**config.mk**
```make
export PLATFORM = asap7
export DESIGN_NAME = cpu_step_ctrl
export DESIGN_NICKNAME = d
export VERILOG_FILES = /design/src/rtl/cpu_step_ctrl.sv
export SDC_FILE = /design/constraint.sdc
export NUM_CORES = 1
export LEC_CHECK = 0
export BUFFER_PORTS_ARGS = -buffer_cell BUFx2_ASAP7_75t_R
export CAP_MARGIN = 20
export CORE_ASPECT_RATIO = 1.2
export CORE_MARGIN = 2.5
export CORE_UTILIZATION = 55
export CORNER = TC
export CTS_CLUSTER_SIZE = 10
export DETAILED_ROUTE_END_ITERATION = 10
export GPL_ROUTABILITY_DRIVEN = 1
export PLACE_DENSITY = 0.9
export SLEW_MARGIN = 30
export SYNTH_ARGS = -nofsm -noshare
export SYNTH_HDL_FRONTEND = slang
export SYNTH_SLANG_ARGS = --single-unit
```
**constraint.sdc**
```tcl
# times in ps, capacitances in fF
create_clock -name CLK -period 428 [get_ports CLK]
set_clock_uncertainty 5 [all_clocks]
set_input_delay 85.6 -clock CLK [delete_from_list [all_inputs] [get_ports CLK]]
set_output_delay 85.6 -clock CLK [all_outputs]
set_load 0.5 [all_outputs]
```
**src/rtl/cpu_step_ctrl.sv**
```systemverilog
// Debug step controller: gates the CPU clock enable for single/count/run-to-break
// runs and keeps a circular trace of {PC, instruction} for every executed step.
module cpu_step_ctrl #(
    parameter int unsigned DATA_W = 32,
    parameter int unsigned CNT_W  = 16,
    parameter int unsigned DEPTH  = 8,
    localparam int unsigned AW    = $clog2(DEPTH)
) (
    input  logic              CLK,
    input  logic              RST,
    input  logic [1:0]        MODE,
    input  logic              START,
    input  logic              STOP,
    input  logic [CNT_W-1:0]  STEP_N,
    input  logic              BRK_EN,
    input  logic [DATA_W-1:0] BRK_ADDR,
    input  logic [DATA_W-1:0] DBG_PC,
    input  logic [DATA_W-1:0] DBG_INST,
    input  logic [AW-1:0]     RD_IDX,
    output logic              CPU_EN,
    output logic              BUSY,
    output logic              DONE,
    output logic              HIT,
    output logic [CNT_W-1:0]  STEPS,
    output logic [DATA_W-1:0] TR_PC,
    output logic [DATA_W-1:0] TR_INST,
    output logic [AW:0]       TR_CNT,
    output logic              OVF
);

    localparam int unsigned EW   = 2 * DATA_W;
    localparam logic [AW:0] FULL = (AW + 1)'(DEPTH);

    localparam logic [1:0] M_NONE   = 2'b00;
    localparam logic [1:0] M_SINGLE = 2'b01;
    localparam logic [1:0] M_COUNT  = 2'b10;
    localparam logic [1:0] M_BRK    = 2'b11;

    typedef enum logic [1:0] {
        S_IDLE = 2'b00,
        S_RUN  = 2'b01,
        S_HALT = 2'b10
    } state_t;

    state_t            state_q;
    state_t            state_d;
    logic [1:0]        mode_q;
    logic [CNT_W-1:0]  remaining_q;
    logic [CNT_W-1:0]  steps_q;
    logic              hit_q;
    logic              ovf_q;
    logic [AW-1:0]     wr_ptr_q;
    logic [AW:0]       tr_cnt_q;
    logic [DATA_W-1:0] tr_pc_q;
    logic [DATA_W-1:0] tr_inst_q;
    logic [EW-1:0]     trace_mem [DEPTH];

    logic              accept;
    logic              brk;
    logic              cpu_en_c;
    logic              set_hit;
    logic              counted;
    logic [AW-1:0]     rd_addr;
    logic              rd_valid;
    logic [EW-1:0]     rd_word;

    assign counted = (mode_q == M_SINGLE) || (mode_q == M_COUNT);

    // State register
    always_ff @(posedge CLK or posedge RST) begin
        if (RST) begin
            state_q <= S_IDLE;
        end else begin
            state_q <= state_d;
        end
    end

    // Next state and run control strobes
    always_comb begin
        state_d  = state_q;
        accept   = 1'b0;
        brk      = 1'b0;
        cpu_en_c = 1'b0;
        set_hit  = 1'b0;
        case (state_q)
            S_IDLE: begin
                if (START && !STOP && (MODE != M_NONE)) begin
                    accept  = 1'b1;
                    state_d = ((MODE == M_COUNT) && (STEP_N == '0)) ? S_HALT : S_RUN;
                end
            end
            S_RUN: begin
                // steps_q != 0 lets a run that starts on the breakpoint advance
                brk      = (mode_q == M_BRK) && BRK_EN && (DBG_PC == BRK_ADDR)
                           && (steps_q != '0);
                cpu_en_c = !STOP && !brk;
                if (STOP) begin
                    state_d = S_HALT;
                end else if (brk) begin
                    state_d = S_HALT;
                    set_hit = 1'b1;
                end else if (counted && (remaining_q == CNT_W'(1))) begin
                    state_d = S_HALT;
                end
            end
            S_HALT: begin
                state_d = S_IDLE;
            end
            default: begin
                state_d = S_IDLE;
            end
        endcase
    end

    // Run bookkeeping: latched mode, step counters, sticky flags, trace pointers
    always_ff @(posedge CLK or posedge RST) begin
        if (RST) begin
            mode_q      <= M_NONE;
            remaining_q <= '0;
            steps_q     <= '0;
            hit_q       <= 1'b0;
            ovf_q       <= 1'b0;
            wr_ptr_q    <= '0;
            tr_cnt_q    <= '0;
        end else if (accept) begin
            mode_q      <= MODE;
            remaining_q <= (MODE == M_SINGLE) ? CNT_W'(1) : STEP_N;
            steps_q     <= '0;
            hit_q       <= 1'b0;
            ovf_q       <= 1'b0;
            wr_ptr_q    <= '0;
            tr_cnt_q    <= '0;
        end else begin
            if (set_hit) begin
                hit_q <= 1'b1;
            end
            if (cpu_en_c) begin
                if (steps_q != '1) begin
                    steps_q <= steps_q + CNT_W'(1);
                end
                if (counted) begin
                    remaining_q <= remaining_q - CNT_W'(1);
                end
                wr_ptr_q <= wr_ptr_q + AW'(1);
                if (tr_cnt_q == FULL) begin
                    ovf_q <= 1'b1;
                end else begin
                    tr_cnt_q <= tr_cnt_q + (AW + 1)'(1);
                end
            end
        end
    end

    // Trace storage, deliberately unreset
    always_ff @(posedge CLK) begin
        if (cpu_en_c) begin
            trace_mem[wr_ptr_q] <= {DBG_PC, DBG_INST};
        end
    end

    // Once full, the oldest entry sits at the write pointer
    assign rd_addr  = (tr_cnt_q == FULL) ? (wr_ptr_q + RD_IDX) : RD_IDX;
    assign rd_valid = ({1'b0, RD_IDX} < tr_cnt_q);
    assign rd_word  = rd_valid ? trace_mem[rd_addr] : '0;

    // Registered trace read port
    always_ff @(posedge CLK or posedge RST) begin
        if (RST) begin
            tr_pc_q   <= '0;
            tr_inst_q <= '0;
        end else begin
            tr_pc_q   <= rd_word[EW-1:DATA_W];
            tr_inst_q <= rd_word[DATA_W-1:0];
        end
    end

    assign CPU_EN  = cpu_en_c;
    assign BUSY    = (state_q == S_RUN);
    assign DONE    = (state_q == S_HALT);
    assign HIT     = hit_q;
    assign STEPS   = steps_q;
    assign TR_PC   = tr_pc_q;
    assign TR_INST = tr_inst_q;
    assign TR_CNT  = tr_cnt_q;
    assign OVF     = ovf_q;

endmodule

```
==> results of run 1 <==
==> where the power goes <==
| group | internal (µW) | leakage, µW | switching [µW] |
|---|---|---|---|
| Combinational | 751 | 0.280 | 840 |
| Clock | 1170 | 0.0382 | 717 |
| Sequential | 2420 | 0.130 | 243 |
| Total | 4350 | 0.448 | 1800 |
==> metrics by stage <==
step / hold slack [ps] / power (µW)
after floorplan: 45.86 / 4006
after CTS: 0.2527 / 6102
after global routing: 1.032 / 6295
after detailed placement: 47.74 / 4232
final: 8.232 / 6147
after global placement: 47.03 / 4206
==> layer usage <==
layer | part of all wire | global-route usage
M2 | 0.30 | 0.2484
M3 | 0.50 | 0.2379
M4 | 0.16 | 0.03590
M5 | 0.035 | 0.02787
M6 | 0 | 0
M7 | 0.000093 | 0
==> cell usage in the layout, fill, tap and decap left out, types with 63 or more instances in the layout <==
cell,Yosys,layout
INVx1,533,532
DFFHQNx1,512,512
AO21x1,366,366
AND3x1,275,274
AND4x1,266,266
OA211x2,262,262
NAND2x1,257,257
BUFx2,252,242
AO21x2,144,144
OR3x1,139,139
AOI21x1,112,112
DFFASRHQNx1,109,109
TIEHIx1,1,109
BUFx3,38,103
BUFx16f,0,65
BUFx6f,27,63
==> sequential cells by signal (all words and copies together), names as in the netlist <==
signal	flops
state_q	2
TR_PC	32
OVF	1
trace_mem	512
STEPS	16
TR_INST	32
TR_CNT	4
HIT	1
remaining_q	16
wr_ptr_q	3
mode_q	2
==> synthesized netlist by cell type (all sizes together) <==
library cell / instances / area share
AND2: 24 / 0.0049
AND3: 275 / 0.055
AND4: 266 / 0.062
AND5: 10 / 0.0027
AO21: 510 / 0.11
AO22: 7 / 0.0021
AO221: 2 / 0.00067
AO31: 3 / 0.0016
AOI21: 112 / 0.030
AOI211: 3 / 0.0012
AOI22: 1 / 0.00033
BUF: 334 / 0.063
DFFASRHQN: 109 / 0.094
DFFHQN: 512 / 0.34
FA: 1 / 0.00047
INV: 534 / 0.053
MAJ: 2 / 0.00060
NAND2: 260 / 0.052
NOR2: 8 / 0.0016
NOR3: 1 / 0.00037
OA21: 10 / 0.0023
OA211: 262 / 0.070
OAI21: 4 / 0.0011
OAI22: 3 / 0.0010
OR2: 6 / 0.0012
OR3: 139 / 0.028
OR4: 21 / 0.0049
OR5: 6 / 0.0016
TIEHI: 1 / 0.00010
XNOR2: 16 / 0.0059
XOR2: 29 / 0.011
==> cell families (layout without fill, tap and decap cells) <==
family,Yosys count,after routing,share of synthesized area
other cells,1,109,0.00009982
xor+xnor,45,45,0.01647
fa+ha+maj,3,3,0.001065
buf+inv,868,1036,0.1167
flops,621,621,0.4350
compound gates,917,917,0.2164
simple gates,1016,1016,0.2142
==> repair_timing <==
| action | 4_1_cts | 5_1_grt |
|---|---|---|
| setup buffers | 7 | 6 |
| endpoints found under the hold margin | 5 | 0 |
| endpoints found under the setup margin | 6 | 45 |
| gates resized for setup | 5 | 2 |
| hold buffers | 5 | 0 |
| pin swaps | 5 | 8 |
==> worst min path at each step <==
stage	from	end	slack [ps]	depth (start not counted)
2_1_floorplan	trace_mem[7][42]	trace_mem[7][42]	46	1
3_5_place_dp	trace_mem[7][50]	trace_mem[7][50]	48	1
6_report	STEP_N[9]	remaining_q[9]	8	2
5_1_grt	STEP_N[9]	remaining_q[9]	1	2
4_1_cts	STEP_N[9]	remaining_q[9]	0.3	2
3_3_place_gp	trace_mem[7][42]	trace_mem[7][42]	47	1
==> worst max-delay path, cell delays in order, from the launching register on <==
cell and delay [ps]:
DFFASRHQNx1 61, OR4x1 49, OR4x1 38, OR4x1 41
OAI21x1 31, INVx6 12, BUFx6f 18
==> area by class of cell <==
cell class / instances / area [µm²] / area share
well taps: 283 / 8.252 / 0.01697
clock inverters: 5 / 1.035 / 0.002128
flip-flops and latches: 621 / 190.6 / 0.3919
tie cells: 109 / 4.768 / 0.009802
multi-input cells: 1981 / 196.5 / 0.4040
repair buffers: 395 / 37.30 / 0.07668
inverters: 534 / 23.47 / 0.04826
clock buffers: 102 / 24.47 / 0.05030
==> reports/metrics.yaml, run 1 <==
critical_path:
  reg2regPathDepth: 10
  regToRegStartpoint: "STEPS[14]"
  r2r_end: "trace_mem[4][33]"
  reg2reg_slack_ps: 9
  crit_path_max_fanout: 2
  worst-setup-path-type: "register to output pin"
  critPathLaunch: "mode_q[0]"
  cp-endpoint: "CPU_EN"
  startpoint_type: "register"
  worstPathRequired_ps: 337
  end_kind: "output pin"
  worst_ep_arrival_time_ps: 350
route:
  dr_wl_m3_um: 5458
  wirelength_um: 10810
  drcViolationCount: 0
  wl_m4_um: 1736
  ant_nets: 0
  wl_per_cell_um: 2.682
  routedLengthm2_um: 3236
  vias: 32980
  drtIter0Drc: 974
  first_pass_iters: 5
  avgViaCountPerCell: 8.185
grt:
  grt_overflow: 0
  grtUsageTotal: 0.1134
  grt_pass1_vias: 29630
  grt_pass1_wl_um: 16220
  grt_max_degree: 133
power_and_ir_drop:
  power_density_nw_per_um2: 12640
  p_leak_uw: 0.4482
  ir_drop_mv: 6.074
yosys:
  postSynthAreaPerCell_um2: 0.1262
  ys_seq_elements: 621
  synth_area_um2: 438.2
  syn_inst: 3471
  ys_warn_count: 1
  seq_area_frac_synth: 0.4350
  synth_cell_type_count: 40
sta:
  post-route-period-util: 1.030
  worst_slack_ps: -12.73
  period_needed_ps: 440.7
  hold_viol: 0
  final_max_slew_viol_count: 0
  setup_viol: 1
  fin_tns_setup_ps: -12.73
  tightest_slew_ps: 213.6
  rsz0062_at_grt: "yes"
  max_freq_mhz: 2269
  slew_headroom: 0.3326
layout:
  area_growth_pct: 11.00
  final_cells: 4030
  fillers: 3722
  final_design_area_no_fill_um2: 486.4
  post-route-util: 0.6202
  drive_above_1_share: 0.2682
  antenna_cells: 0
  nNetsFinal: 3837
run_status:
  status: "finished with violations"
  violations: "negative setup slack"
place:
  dp_hpwl_um: 6805
  place_congestion: 0.5767
  dpl.cell_count: 3903
  dpl_worst_slack_ps: -38.70
  place_area_um2: 458.3
  port_buffers: 210
min_path:
  hold_class: "input pin to register"
clock_tree:
  cts_buffers: 72
  clk_pin_slew_ps: 11
  root_buffer: "BUFx8"
  clock-sinks: 621
  clk_latency_ps: 100
  cts_tree: "built"
  htreeDepth: 3
  cts_buffer_depth: 3
floorplan:
  coreArea_um2: 784.2
  dieArea_um2: 1105
  die_h_um: 35.92
  chipWidth_um: 30.77
  ios: 211
  num_rows: 113
  initial_core_util: 0.5587
run:
  drv_cap: 0
Note: power is estimated with default switching activity, not from simulation.
==> inputs of run 2 (changes only) <==
--- a/config.mk
+++ b/config.mk
@@ -9,12 +9,12 @@
 export CAP_MARGIN = 20
 export CORE_ASPECT_RATIO = 1.2
 export CORE_MARGIN = 2.5
-export CORE_UTILIZATION = 55
+export CORE_UTILIZATION = 40
 export CORNER = TC
 export CTS_CLUSTER_SIZE = 10
 export DETAILED_ROUTE_END_ITERATION = 10
 export GPL_ROUTABILITY_DRIVEN = 1
-export PLACE_DENSITY = 0.9
+export PLACE_DENSITY = 0.73
 export SLEW_MARGIN = 30
 export SYNTH_ARGS = -nofsm -noshare
 export SYNTH_HDL_FRONTEND = slang
==> run 2 against run 1 <==
Net effect:
- the run still ends with negative setup slack unresolved
- clock power up 3%
- hold slack better by 6.0 ps
- sequential share of layout area down 0.31 points
- maximum frequency down 2.5%
- sequential cell count unchanged
- cell count up 1.5%
- register-to-register slack worse by 17 ps
- sequential power about the same
- critical endpoint unchanged
- largest cell class unchanged
- highest routed layer is now M5
==> reports/metrics.yaml, run 2 (synthesis results as in run 1) <==
run_status:
  status: "finished with violations"
  violations: "negative setup slack"
clock_tree:
  cts_tree: "built"
  cts_buffer_depth: 3
  clk_latency_ps: 102
  htreeDepth: 3
  clk_pin_slew_ps: 12
  root_buffer: "BUFx8"
  cts_buffers: 72
  clock-sinks: 621
route:
  routedLengthm2_um: 4131
  drtIter0Drc: 825
  ant_nets: 0
  drcViolationCount: 0
  avgViaCountPerCell: 8.025
  wl_per_cell_um: 2.799
  first_pass_iters: 4
  wirelength_um: 11450
  dr_wl_m3_um: 5325
  wl_m4_um: 1655
  vias: 32830
layout:
  area_growth_pct: 11.89
  layout_common_cells: "INVx1 (532), DFFHQNx1 (512), AO21x1 (366)"
  nNetsFinal: 3847
  drive_above_1_share: 0.2709
  regArea_um2: 190.6
  final_cells: 4091
  final_common_cell: "INVx1"
  multi_input_area_um2: 196.7
  top_register: "trace_mem"
  antenna_cells: 0
  largest_reg_flops: 512
  fillers: 5248
sta:
  hold_viol: 0
  slew_headroom: 0.2613
  final_max_slew_viol_count: 0
  tightest_slew_ps: 236.4
  max_freq_mhz: 2211
  worst_slack_ps: -24.21
  post-route-period-util: 1.057
  setup_viol: 25
  period_needed_ps: 452.2
  rsz0062_at_grt: "yes"
grt:
  grt_use_m2: 0.2120
  grt_max_degree: 148
  top_usage_layer: "M2"
  grt_pass1_wl_um: 16850
  grt_overflow: 0
  grt_pass1_vias: 28820
  use_m4: 0.03480
  grtUsageTotal: 0.09105
  grt_use_m3: 0.1769
power_and_ir_drop:
  p_leak_uw: 0.4500
  power_density_nw_per_um2: 12630
  ir_drop_mv: 6.308
critical_path:
  end_kind: "output pin"
  cp_slowest_cell: "OR5x1"
  startpoint_type: "input pin"
  path_common_cell: "OR4x1"
  worstPathRequired_ps: 337
  worst-setup-path-type: "input pin to output pin"
  critical_path.max_stage_delay_ps: 52
  worst_ep_arrival_time_ps: 362
  crit_path_max_fanout: 9
  path_cells: "BUFx2, XOR2x2, OR4x1, OR5x1, OR4x1, OAI21x1, INVx6, BUFx6f"
run:
  drv_cap: 0
floorplan:
  num_rows: 133
  die_h_um: 41.26
  coreArea_um2: 1082
  ios: 211
  chipWidth_um: 35.21
  dieArea_um2: 1453
  initial_core_util: 0.4050
place:
  dpl.cell_count: 3962
  dp_hpwl_um: 7248
  port_buffers: 210
  dpl_worst_slack_ps: -60.74
  place_congestion: 0.5697
min_path:
  hold_class: "input pin to register"
[run 2: cell types whose count changed in the layout (fill, tap and decap cells not counted), sizes merged]
cell | previous run | this run
INV | 537 | 536
BUF | 497 | 507
CKINVDC | 2 | 4
[run 2: repair_timing]
item                                   4_1_cts  5_1_grt
endpoints found under the hold margin       23        0
pin swaps                                    3        5
resized for setup                            5        8
setup endpoints to repair                    1       78
hold buffers                                 8        0
setup buffers                                6        6
[run 2: metal layers]
metal,vias up,part of all wire
M7,-,0
M3,2262,0.47
M2,18110,0.36
M5,0,0.029
M1,12210,-
M4,252,0.14
M6,0,0
[run 2: worst paths after layout]
path / from / endpoint / slack (ps) / cells after the start
setup / recovery: DBG_PC[9] / CPU_EN / -24 / 8
hold / removal: DBG_PC[7] / trace_mem[3][39] / 14 / 2
setup reg to reg: STEPS[9] / trace_mem[4][17] / -7 / 10
hold reg to reg: trace_mem[7][42] / trace_mem[7][42] / 47 / 1
max in group asynchronous: RST / remaining_q[8] / 293 / 4
min in group asynchronous: RST / TR_INST[28] / 19 / 3
[run 2: cell type report]
class / instances / area share
Sequential cell: 621 / 0.3888
Clock inverter: 6 / 0.003717
Multi-Input combinational cell: 1981 / 0.4013
Tap cell: 333 / 0.01981
Timing Repair Buffer: 405 / 0.07842
Inverter: 534 / 0.04788
Tie cell: 109 / 0.009724
Clock buffer: 102 / 0.05041
[run 2: worst max-delay path: cells and delay by family]
family,cells,cell delay (ps)
AO/OA/AOI/OAI,1,32
XOR/XNOR,1,34
buffers and inverters,3,59
AND/OR/NAND/NOR,3,144
[run 2: through the flow]
step           power, µW  setup TNS, ps  hold WS [ps]  instance area, µm²  utilization
6_report            6193         -123.8         14.23               490.3       0.4531
3_5_place_dp        4253         -25679         47.53               460.9       0.4260
3_3_place_gp        4239         -24196         47.08               460.9       0.4260
5_1_grt             6356         -154.2         6.790               490.3       0.4531
4_1_cts             6179         -27.42         4.949               488.8       0.4517
2_1_floorplan       4006         -4.311         45.86               443.5            -
[run 2: power breakdown]
part | switching [µW] | internal [µW] | total, µW
clock network | 747 | 1200 | 1940
registers | 241 | 2420 | 2660
logic | 843 | 745 | 1590
